File: src/rtl/muldiv_sequencer_pkg.sv
`default_nettype none
// muldiv_sequencer_pkg: shared op encoding and sequencer state codes.
// Rev 1.0
package muldiv_sequencer_pkg;

  typedef enum logic [2:0] {
    OP_MULT  = 3'd0,
    OP_MULTU = 3'd1,
    OP_DIV   = 3'd2,
    OP_DIVU  = 3'd3,
    OP_MTHI  = 3'd4,
    OP_MTLO  = 3'd5
  } muldiv_op_t;

  typedef logic [1:0] muldiv_state_t;

  localparam muldiv_state_t ST_IDLE = 2'd0;
  localparam muldiv_state_t ST_RUN  = 2'd1;
  localparam muldiv_state_t ST_FIX  = 2'd2;

  function automatic logic is_signed_op(input muldiv_op_t o);
    return (o == OP_MULT) || (o == OP_DIV);
  endfunction

  function automatic logic is_div_op(input muldiv_op_t o);
    return (o == OP_DIV) || (o == OP_DIVU);
  endfunction

endpackage
`default_nettype wire

File: src/rtl/muldiv_sequencer_step.sv
`default_nettype none
// muldiv_step: one combinational shift-add (MUL) or restoring shift-subtract (DIV) iteration.
// Rev 1.0
module muldiv_step #(
  parameter int WIDTH = 32
) (
  input  logic             is_div,
  input  logic [WIDTH-1:0] acc,
  input  logic [WIDTH-1:0] low,
  input  logic [WIDTH-1:0] operand,
  output logic [WIDTH-1:0] acc_next,
  output logic [WIDTH-1:0] low_next
);

  logic [WIDTH:0] mul_sum;
  logic [WIDTH:0] trial;

  always_comb begin
    mul_sum  = {1'b0, acc} + (low[0] ? {1'b0, operand} : {(WIDTH+1){1'b0}});
    trial    = {acc, low[WIDTH-1]} - {1'b0, operand};
    acc_next = mul_sum[WIDTH:1];
    low_next = {mul_sum[0], low[WIDTH-1:1]};
    if (is_div) begin
      // The partial remainder is always below the divisor, so W+1 bits hold the trial.
      if (!trial[WIDTH]) begin
        acc_next = trial[WIDTH-1:0];
        low_next = {low[WIDTH-2:0], 1'b1};
      end else begin
        acc_next = {acc[WIDTH-2:0], low[WIDTH-1]};
        low_next = {low[WIDTH-2:0], 1'b0};
      end
    end
  end

endmodule
`default_nettype wire

File: src/rtl/muldiv_sequencer.sv
`default_nettype none
// muldiv_sequencer: iterative MULT/DIV sequencer owning the HI/LO pair, with stall request.
// Rev 1.0
module muldiv_sequencer
  import muldiv_sequencer_pkg::*;
#(
  parameter int WIDTH = 32
) (
  input  logic             clock,
  input  logic             reset,
  input  logic             start,
  input  logic [2:0]       op,
  input  logic [WIDTH-1:0] operandA,
  input  logic [WIDTH-1:0] operandB,
  input  logic             hiLoRead,
  input  logic             flush,
  output logic             busy,
  output logic             stallRequest,
  output logic             done,
  output logic [WIDTH-1:0] hi,
  output logic [WIDTH-1:0] lo
);

  localparam int CW = $clog2(WIDTH);

  muldiv_state_t    state;
  logic [CW-1:0]    count;
  logic [WIDTH-1:0] acc;
  logic [WIDTH-1:0] low;
  logic [WIDTH-1:0] operand;
  logic [WIDTH-1:0] raw_a;
  logic             is_div;
  logic             neg_result;
  logic             neg_rem;
  logic             div_zero;
  logic             done_q;

  muldiv_op_t       op_sel;
  logic             sign_a;
  logic             sign_b;
  logic [WIDTH-1:0] abs_a;
  logic [WIDTH-1:0] abs_b;
  logic [WIDTH-1:0] acc_next;
  logic [WIDTH-1:0] low_next;
  logic [2*WIDTH-1:0] product;
  logic [2*WIDTH-1:0] product_fixed;
  logic [WIDTH-1:0] fix_hi;
  logic [WIDTH-1:0] fix_lo;

  assign op_sel = muldiv_op_t'(op);
  assign sign_a = is_signed_op(op_sel) & operandA[WIDTH-1];
  assign sign_b = is_signed_op(op_sel) & operandB[WIDTH-1];
  assign abs_a  = sign_a ? (~operandA + 1'b1) : operandA;
  assign abs_b  = sign_b ? (~operandB + 1'b1) : operandB;

  assign busy         = (state != ST_IDLE);
  assign stallRequest = (start || hiLoRead) && busy;
  assign done         = done_q;

  muldiv_step #(.WIDTH(WIDTH)) u_step (
    .is_div   (is_div),
    .acc      (acc),
    .low      (low),
    .operand  (operand),
    .acc_next (acc_next),
    .low_next (low_next)
  );

  always_comb begin
    product       = {acc, low};
    product_fixed = neg_result ? (~product + 1'b1) : product;
    fix_hi        = product_fixed[2*WIDTH-1:WIDTH];
    fix_lo        = product_fixed[WIDTH-1:0];
    if (is_div) begin
      if (div_zero) begin
        fix_hi = raw_a;
        fix_lo = {WIDTH{1'b1}};
      end else begin
        fix_hi = neg_rem    ? (~acc + 1'b1) : acc;
        fix_lo = neg_result ? (~low + 1'b1) : low;
      end
    end
  end

  always_ff @(posedge clock) begin
    if (reset) begin
      state      <= ST_IDLE;
      count      <= '0;
      acc        <= '0;
      low        <= '0;
      operand    <= '0;
      raw_a      <= '0;
      is_div     <= 1'b0;
      neg_result <= 1'b0;
      neg_rem    <= 1'b0;
      div_zero   <= 1'b0;
      done_q     <= 1'b0;
      hi         <= '0;
      lo         <= '0;
    end else begin
      done_q <= 1'b0;
      if (flush) begin
        state <= ST_IDLE;
      end else begin
        case (state)
          ST_IDLE: begin
            if (start) begin
              case (op_sel)
                OP_MTHI: hi <= operandA;
                OP_MTLO: lo <= operandA;
                OP_MULT, OP_MULTU, OP_DIV, OP_DIVU: begin
                  // Multiplier (MUL) or dividend (DIV) shifts through the low register.
                  acc        <= '0;
                  low        <= is_div_op(op_sel) ? abs_a : abs_b;
                  operand    <= is_div_op(op_sel) ? abs_b : abs_a;
                  raw_a      <= operandA;
                  is_div     <= is_div_op(op_sel);
                  neg_result <= sign_a ^ sign_b;
                  neg_rem    <= sign_a;
                  div_zero   <= is_div_op(op_sel) && (operandB == '0);
                  count      <= CW'(WIDTH - 1);
                  state      <= ST_RUN;
                end
                default: ;
              endcase
            end
          end
          ST_RUN: begin
            acc   <= acc_next;
            low   <= low_next;
            count <= count - 1'b1;
            if (count == '0) state <= ST_FIX;
          end
          ST_FIX: begin
            hi     <= fix_hi;
            lo     <= fix_lo;
            done_q <= 1'b1;
            state  <= ST_IDLE;
          end
          default: state <= ST_IDLE;
        endcase
      end
    end
  end

endmodule
`default_nettype wire

File: config.mk
export PLATFORM = ihp-sg13g2
export DESIGN_NAME = muldiv_sequencer
export DESIGN_NICKNAME = d
export VERILOG_FILES = /design/src/rtl/muldiv_sequencer_pkg.sv /design/src/rtl/muldiv_sequencer_step.sv /design/src/rtl/muldiv_sequencer.sv
export SDC_FILE = /design/constraint.sdc
export NUM_CORES = 1
export LEC_CHECK = 0
export BUFFER_PORTS_ARGS = -buffer_cell sg13g2_buf_4
export CAP_MARGIN = 30
export CORE_ASPECT_RATIO = 2
export CORE_MARGIN = 22
export CORE_UTILIZATION = 57
export DETAILED_ROUTE_END_ITERATION = 10
export PLACE_DENSITY = 0.84
export SLEW_MARGIN = 20
export SYNTH_ARGS = -nofsm -noshare
export SYNTH_HDL_FRONTEND = slang
export SYNTH_SLANG_ARGS = --single-unit
File: constraint.sdc
create_clock -name clock -period 2.5 [get_ports clock]
set_input_delay 0.5 -clock clock [delete_from_list [all_inputs] [get_ports clock]]
set_output_delay 0.5 -clock clock [all_outputs]
set_load 0.005 [all_outputs]
==> results.json, run 1 <==
{
  "nNetsFinal": 3537,
  "diodes": 0,
  "dp_hpwl_microns": 80500,
  "startpoint_type": "register",
  "ir_worst_vdd_mv": 8.30,
  "grt_pass1_vias": 21200,
  "layout_setup_ws_ns": -0.228,
  "stdcell_area_sq_um": 42600,
  "powerDensity_nw_per_um2": 214,
  "ys_types": 39,
  "wirelength_microns": 103000,
  "dpl.cell_count": 3352,
  "syn_inst": 2789,
  "fin_crit_ns": 2.73,
  "ant_nets": 0,
  "synth_top_area_share_pct": 29.0,
  "nWellTaps": 0,
  "critPathKind": "register to register",
  "worst_setup_path_end_kind": "register",
  "hold_path_class": "register to register",
  "die_w_microns": 218,
  "ios": 139,
  "relSlewSlack_pct": 78.3,
  "ys_top_cells_by_area": "dfrbpq_1 (29%), a21oi_1 (8.5%), nand2_1 (7.9%)",
  "rsz0062_at_grt": "yes",
  "skew_ns": 0.0110,
  "syn_area_per_cell_sq_um": 12.3,
  "clk_latency_ns": 0.26,
  "hold_ws_ns": 0.301,
  "wl_metal4_microns": 21100,
  "clock-root-buffer": "buf_16",
  "place_ws_ns": -0.460,
  "synth_largest_area_cell": "dfrbpq_1",
  "yosysWarnings": 1,
  "worstReg2RegEnd": "acc[3]",
  "setup_violations": 64,
  "initialDrtViolationCount": 2945,
  "row_count": 91,
  "failed_checks": "negative setup slack",
  "vias": 23900,
  "multiInputGateArea_sq_um": 21000,
  "hold_depth": 2,
  "reg2reg_slack_ns": -0.23,
  "seq_area_sq_um": 10000,
  "start_util_pct": 57.7,
  "drive_above_1_share_pct": 12.6,
  "cts_inserted_buffers": 31,
  "drv_fanout": 0,
  "routed_via_density": 6.90,
  "maxClockFrequency_ghz": 0.367,
  "r2r_cells": 20,
  "final_cells": 3466,
  "first_pass_iters": 7,
  "final_hold_viol_count": 0,
  "dieHeight_microns": 392,
  "hp-start": "raw_a[6]",
  "clock_path_buffers": 3,
  "netlist_area_sq_um": 34400,
  "drc_errors": 0,
  "place_congestion": 0.576,
  "status": "finished with violations",
  "wl_metal3_microns": 35300,
  "place_area_sq_um": 39000,
  "critPathMaxFanout": 5,
  "routedWlPerCell_microns": 29.7,
  "coreArea_sq_um": 59600,
  "final_core_util_pct": 71.5,
  "worstMarginPinSlew_ns": 0.544,
  "grt_start_max_net_pins": 9,
  "synth-seq-cells": 204,
  "seq_area_frac_synth_pct": 29.0,
  "grtUsageTotal_pct": 15.4,
  "grt_antenna_before_repair": 0,
  "maxCapViolations": 0,
  "slew_viol_final": 0,
  "dieArea_sq_um": 85200,
  "required_ns": 2.62,
  "htree_levels": 2,
  "hold_end": "raw_a[6]",
  "metal2_length_microns": 46200,
  "num-fill-cells": 2700,
  "period_share_pct": 109,
  "layout_commonest_cell": "buf_1",
  "grt_pass1_wl_microns": 152000,
  "path_clk_slew_ns": 0.03,
  "grt.overflow.total": 0,
  "p_leak_nw": 1370,
  "tritoncts": "built",
  "rr_startpoint": "operand[1]",
  "clock_sinks": 204,
  "dominantRegCellSynth": "dfrbpq_1",
  "final_cell_mix": "buf_1 (531), nand2_1 (360), o21ai_1 (289), nor2_1 (275), a21oi_1 (271)",
  "arrival_ns": 2.85,
  "io_buffer_count": 138,
  "areaGrowthSynthToFinish_pct": 23.9
}
-- layer usage --
| metal | share of wire (%) | GRT usage (%) | vias to the layer above |
|---|---|---|---|
| Metal2 | 45 | 41.1 | 10700 |
| Metal5 | 0.31 | 0 | - |
| Metal3 | 34 | 18.1 | 2415 |
| Metal1 | - | - | 10700 |
| Metal4 | 20 | 5.56 | 69 |
-- flip-flops by register name (all words and copies together) (netlist names), 2 cells and up --
register  count
lo           32
hi           32
count         5
state         2
raw_a        32
acc          32
low          32
operand      32
-- kinds of logic (layout without fill, tap and decap cells) --
logic type                Yosys count  after routing  synth area share [%]
and+or+nand+nor                  1083           1083                  26.3
other                               1            204                0.0211
xor gates and xnor gates          217            217                  9.15
muxes                              26             26                  1.37
AOI/OAI and AO/OA                 782            782                  22.4
DFF                               204            204                  29.0
buffers and inverters             476            950                  11.7
-- how the worst max path moves through the flow --
stage           startpoint      end  cells after the start  slack, ns
5_1_grt             acc[4]   acc[3]                     20      -0.35
6_report        operand[1]   acc[3]                     20      -0.23
2_1_floorplan  operandA[0]  low[30]                     17      -0.05
4_1_cts             low[0]    hi[9]                     18      -0.19
3_3_place_gp   operandB[0]  low[31]                     17      -0.38
3_5_place_dp   operandB[0]  low[31]                     17      -0.46
-- cell type report --
| type | instances | area share [%] |
|---|---|---|
| clock buffer | 33 | 3.51 |
| clock inverter | 1 | 0.0255 |
| inverter | 121 | 1.56 |
| multi-input combinational | 2108 | 49.2 |
| sequential | 204 | 23.5 |
| tie | 204 | 3.47 |
| timing repair buffer | 795 | 18.7 |
-- cells in the mapped netlist (7+ instances only) --
cell type  instances
a21o_1            24
a21oi_1          323
a221oi_1          74
a22oi_1           71
and2_1            37
and3_1             7
buf_1            251
buf_2             44
buf_4             34
buf_8             23
dfrbpq_1         204
inv_1            119
mux2_1            26
nand2_1          373
nand2b_1          53
nand3_1           77
nand3b_1          12
nand4_1           21
nor2_1           281
nor2b_1           44
nor3_1            75
nor4_1            29
nor4_2             9
o21ai_1          289
or2_1             34
or3_1              9
or4_1              8
xnor2_1          168
xor2_1            49
-- power breakdown --
group | internal, W | switching, W
clock | 0.00192 | 0.00107
sequential | 0.00454 | 0.0000523
combinational | 0.000680 | 0.000865
total | 0.00714 | 0.00199
-- timing repair --
| item | in CTS | in global routing |
|---|---|---|
| hold buffers | 0 | 0 |
| pin swaps | 112 | 141 |
| endpoints found under the setup margin | 62 | 89 |
| setup buffers | 68 | 40 |
| gates resized for setup | 134 | 100 |
-- critical path, stage by stage (launching register included) --
cell and delay (ns):
dfrbpq_1 0.20, buf_2 0.10, nor2b_1 0.07, o21ai_1 0.11, nand4_1 0.19, a21o_1 0.16, a22oi_1 0.10, buf_4 0.14
nand3b_1 0.08, and3_1 0.16, a221oi_1 0.12, or3_1 0.19, a221oi_1 0.17, o21ai_1 0.14, buf_4 0.12, buf_16 0.09
buf_16 0.08, buf_8 0.07, a21oi_2 0.07, xnor2_1 0.10, o21ai_1 0.11
-- metrics by stage --
step | total power, W | TNS [ns]
CTS | 0.00900 | -3.53
global placement | 0.00583 | -10.24
global route | 0.00935 | -17.37
floorplan | 0.00547 | -0.0863
detailed placement | 0.00588 | -16.09
finish | 0.00913 | -6.42
(Power assumes the default switching activity.)
==> inputs of run 2 (changes only) <==
- CORE_UTILIZATION: 57 -> 62
- PLACE_DENSITY: 0.84 -> 0.87
- clock period: 2.5 -> 3.1 ns (I/O delays scaled with it)
==> results.json, run 2 (synthesized netlist as in run 1, its figures left out) <==
{
  "rr_startpoint": "low[0]",
  "drv_fanout": 0,
  "clock-root-buffer": "buf_16",
  "grtUsageTotal_pct": 14.9,
  "status": "finished, final reports clean",
  "diodes": 0,
  "rsz0062_at_grt": "yes",
  "routedWlPerCell_microns": 29.0,
  "ios": 139,
  "finalSetupTns_ns": 0,
  "grt.overflow.total": 0,
  "drc_errors": 0,
  "dieArea_sq_um": 79400,
  "ant_nets": 0,
  "dp_hpwl_microns": 74900,
  "ir_worst_vdd_mv": 4.63,
  "slew_viol_final": 0,
  "dieHeight_microns": 377,
  "io_buffer_count": 138,
  "worst_setup_path_end_kind": "register",
  "clock_path_buffers": 3,
  "hp-start": "raw_a[23]",
  "powerDensity_nw_per_um2": 183,
  "grt_pass1_vias": 19700,
  "report.power.total_w": 0.00708,
  "start_util_pct": 63.0,
  "tritoncts": "built",
  "critPathMaxFanout": 7,
  "wirelength_microns": 91100,
  "hold_path_class": "register to register",
  "required_ns": 3.18,
  "htree_levels": 2,
  "grt_pass1_wl_microns": 138000,
  "worstReg2RegEnd": "hi[16]",
  "clk_latency_ns": 0.26,
  "worstMarginPinSlew_ns": 0.515,
  "grt_antenna_before_repair": 0,
  "drive_above_1_share_pct": 7.10,
  "nNetsFinal": 3211,
  "cts_inserted_buffers": 31,
  "final_cell_mix": "nand2_1 (373), a21oi_1 (322), buf_1 (305), o21ai_1 (289), nor2_1 (281)",
  "stdcell_area_sq_um": 38700,
  "num-fill-cells": 2678,
  "reg2reg_slack_ns": 0.12,
  "hold_end": "raw_a[23]",
  "final_hold_viol_count": 0,
  "grt_start_max_net_pins": 9,
  "maxCapViolations": 0,
  "clock_sinks": 204,
  "relSlewSlack_pct": 79.4,
  "final_core_util_pct": 70.8,
  "initialDrtViolationCount": 2430,
  "hold_ws_ns": 0.295,
  "place_congestion": 0.580,
  "nWellTaps": 0,
  "path_clk_slew_ns": 0.02,
  "row_count": 87,
  "cts_hold_buf": 0,
  "areaGrowthSynthToFinish_pct": 12.3,
  "first_pass_iters": 5,
  "setup_violations": 0,
  "arrival_ns": 3.06,
  "fin_crit_ns": 2.98,
  "maxClockFrequency_ghz": 0.336,
  "layout_commonest_cell": "nand2_1",
  "hold_depth": 2,
  "place_area_sq_um": 37100,
  "critPathKind": "register to register",
  "routed_via_density": 6.96,
  "r2r_cells": 12,
  "die_w_microns": 211,
  "skew_ns": 0.0105,
  "startpoint_type": "register",
  "period_share_pct": 96.1,
  "coreArea_sq_um": 54600,
  "p_leak_nw": 1220,
  "vias": 21900
}
==> run 2: worst max path at each step <==
| stage | from | end | slack, ns | cells past startpoint |
|---|---|---|---|---|
| 5_1_grt | low[0] | acc[29] | -0.007 | 17 |
| 6_report | low[0] | hi[16] | 0.12 | 12 |
| 3_5_place_dp | operandB[0] | low[31] | 0.11 | 15 |
| 4_1_cts | low[0] | acc[28] | 0.14 | 17 |
| 2_1_floorplan | operandA[0] | low[30] | 0.42 | 17 |
| 3_3_place_gp | operandA[0] | low[30] | 0.17 | 15 |
==> run 2: final cells by class <==
cell class | instances | area, sq um | share of cell area, %
clock buffer | 33 | 1500 | 3.87
clock inverter | 1 | 10.9 | 0.0282
inverter | 121 | 662 | 1.71
multi-input combinational | 2108 | 20400 | 52.8
sequential | 204 | 9990 | 25.9
tie | 204 | 1480 | 3.83
timing repair buffer | 469 | 4600 | 11.9
==> run 2: what timing repair did <==
item,in CTS,in global routing
endpoints found under the setup margin,0,8
setup buffers,0,3
endpoints found under the hold margin,0,0
gates resized for setup,0,5
==> run 2: critical path, stage by stage, from the launching register on <==
cell,delay [ns]
dfrbpq_1,0.22
or4_1,0.27
nor4_2,0.19
and4_1,0.25
nand4_1,0.12
buf_2,0.12
nor4_2,0.19
nand3_1,0.19
or4_2,0.39
and2_1,0.21
nor2_2,0.26
a221oi_1,0.16
a221oi_1,0.23
==> run 2: metal layers <==
layer / wire length (microns) / share of wire, % / GRT usage [%]
Metal5: 170 / 0.19 / 0
Metal4: 16400 / 18 / 4.38
Metal2: 42100 / 46 / 40.2
Metal3: 32400 / 36 / 18.1
==> run 2: through the flow <==
stage / worst slack [ns] / instances
final: 0.121 / 3140
after global routing: -0.00665 / 3140
after CTS: 0.138 / 3137
after detailed placement: 0.108 / 3103
after global placement: 0.166 / 3103
after floorplan: 0.416 / 2992
==> run 2: where the power goes <==
group / internal, W / switching, W
Clock: 0.00155 / 0.000829
Combinational: 0.000395 / 0.000592
Sequential: 0.00366 / 0.0000516
Total: 0.00561 / 0.00147
==> inputs of run 3 (changes only) <==
- CTS_BUF_LIST: unset -> sg13g2_buf_8
==> results.json, run 3 (synthesized netlist as in run 1, its figures left out) <==
{
  "cp-startpoint": "low[0]",
  "wl_metal4_microns": 16300,
  "grt_pass1_vias": 19600,
  "routed_via_density": 6.89,
  "hold_ws_ns": 0.302,
  "grt_pass1_wl_microns": 137000,
  "grt_antenna_before_repair": 0,
  "routedWlPerCell_microns": 28.7,
  "final_cell_mix": "nand2_1 (373), a21oi_1 (322), buf_1 (305), o21ai_1 (289), nor2_1 (281)",
  "initialDrtViolationCount": 2411,
  "cpMaxStageDelayCell": "or4_2",
  "p_leak_nw": 1230,
  "critical_path.top_delay_family": "simple AND/OR/NAND/NOR gates",
  "powerDensity_nw_per_um2": 163,
  "die_w_microns": 211,
  "cts_hold_buf": 0,
  "clock_sinks": 204,
  "path_clk_slew_ns": 0.03,
  "rr_startpoint": "low[0]",
  "wirelength_microns": 90000,
  "rsz0062_at_grt": "yes",
  "status": "finished, final reports clean",
  "grt.overflow.total": 0,
  "first_pass_iters": 7,
  "drv_fanout": 0,
  "coreArea_sq_um": 54600,
  "layout_commonest_cell": "nand2_1",
  "grtUsageTotal_pct": 14.7,
  "place_ws_ns": 0.108,
  "vias": 21600,
  "cp_num_cells": 11,
  "diodes": 0,
  "metal2_length_microns": 41600,
  "htree_levels": 2,
  "dp_hpwl_microns": 74900,
  "place_area_sq_um": 37100,
  "worstMarginPinSlew_ns": 0.517,
  "ir_worst_vdd_mv": 6.90,
  "relSlewSlack_pct": 79.4,
  "clk_latency_ns": 0.28,
  "dieArea_sq_um": 79400,
  "skew_ns": 0.00845,
  "io_buffer_count": 138,
  "setup_violations": 0,
  "start_util_pct": 63.0,
  "cts_inserted_buffers": 31,
  "slowest_delay_ns": 0.34,
  "wl_metal3_microns": 31900,
  "clock-root-buffer": "buf_8",
  "layout_setup_ws_ns": 0.169,
  "r2r_cells": 11,
  "worst_setup_path_end_kind": "register",
  "areaGrowthSynthToFinish_pct": 10.2,
  "ant_nets": 0,
  "nNetsFinal": 3210,
  "slew_viol_final": 0,
  "worstReg2RegEnd": "hi[16]",
  "reg2reg_slack_ns": 0.17,
  "required_ns": 3.21,
  "maxCapViolations": 0,
  "nWellTaps": 0,
  "startpoint_type": "register",
  "cp_num_buf_inv": 0,
  "drive_above_1_share_pct": 7.07,
  "stdcell_area_sq_um": 37900,
  "grt_start_max_net_pins": 9,
  "critPathKind": "register to register",
  "final_hold_viol_count": 0,
  "clock_path_buffers": 3,
  "worstPathCellList": "or4_1, nor4_2, and4_1, nand4_1, nor4_2, nand3_1, or4_2, and2_1, nor2_2, a221oi_1, a221oi_1",
  "tritoncts": "built",
  "maxClockFrequency_ghz": 0.341,
  "ios": 139,
  "drc_errors": 0,
  "fin_crit_ns": 2.93,
  "dieHeight_microns": 377,
  "place_congestion": 0.580,
  "endpoint": "hi[16]",
  "arrival_ns": 3.04,
  "hold_path_class": "register to register",
  "row_count": 87,
  "critPathMaxFanout": 7,
  "period_share_pct": 94.5
}
## run 3: changes by cell type in the layout (fill, tap and decap cells not counted)
cell and change:
buf_16 -33, buf_2 -1, buf_8 +33
## run 3: layout make-up
class	count	area, sq um
Fill cell	2793	16700
Multi-Input combinational cell	2108	20400
Clock buffer	33	778
Inverter	121	662
Tie cell	204	1480
Timing Repair Buffer	468	4590
Sequential cell	204	9990
Clock inverter	1	10.9
## run 3: how the worst min path moves through the flow
| stage | from | to | cells after the start | slack, ns |
|---|---|---|---|---|
| after floorplan | raw_a[27] | raw_a[27] | 2 | 0.28 |
| after global placement | raw_a[23] | raw_a[23] | 2 | 0.28 |
| after detailed placement | raw_a[23] | raw_a[23] | 2 | 0.29 |
| after CTS | raw_a[23] | raw_a[23] | 2 | 0.30 |
| after global routing | raw_a[22] | raw_a[22] | 2 | 0.31 |
| final | raw_a[4] | raw_a[4] | 2 | 0.30 |
## run 3: repair_timing
item	4_1_cts	5_1_grt
setup buffers	0	2
endpoints found under the hold margin	0	0
gates resized for setup	0	5
setup endpoints to repair	0	6
## run 3: worst min-delay path, cell delays in order (launching register included)
cell and delay, ns:
dfrbpq_1 0.18, nand2_1 0.04, a21oi_1 0.05
## run 3: report_power, final
group / switching [W] / internal (W)
Clock: 0.000704 / 0.000787
Sequential: 0.0000513 / 0.00365
Combinational: 0.000590 / 0.000394
Total: 0.00135 / 0.00483
## run 3: through the flow
stage | instances | setup TNS [ns] | total power, W | util (%)
floorplan | 2992 | 0 | 0.00441 | -
global placement | 3103 | 0 | 0.00466 | 67.9
global route | 3139 | -0.0102 | 0.00635 | 69.4
CTS | 3137 | 0 | 0.00614 | 69.4
finish | 3139 | 0 | 0.00618 | 69.4
detailed placement | 3103 | 0 | 0.00469 | 67.9
## run 3: per-layer routing
layer,global-route usage [%],share of wire [%],vias to the layer above
Metal3,17.9,35,1816
Metal2,39.7,46,9736
Metal5,0,0.27,-
Metal4,4.31,18,41
Metal1,-,-,10000
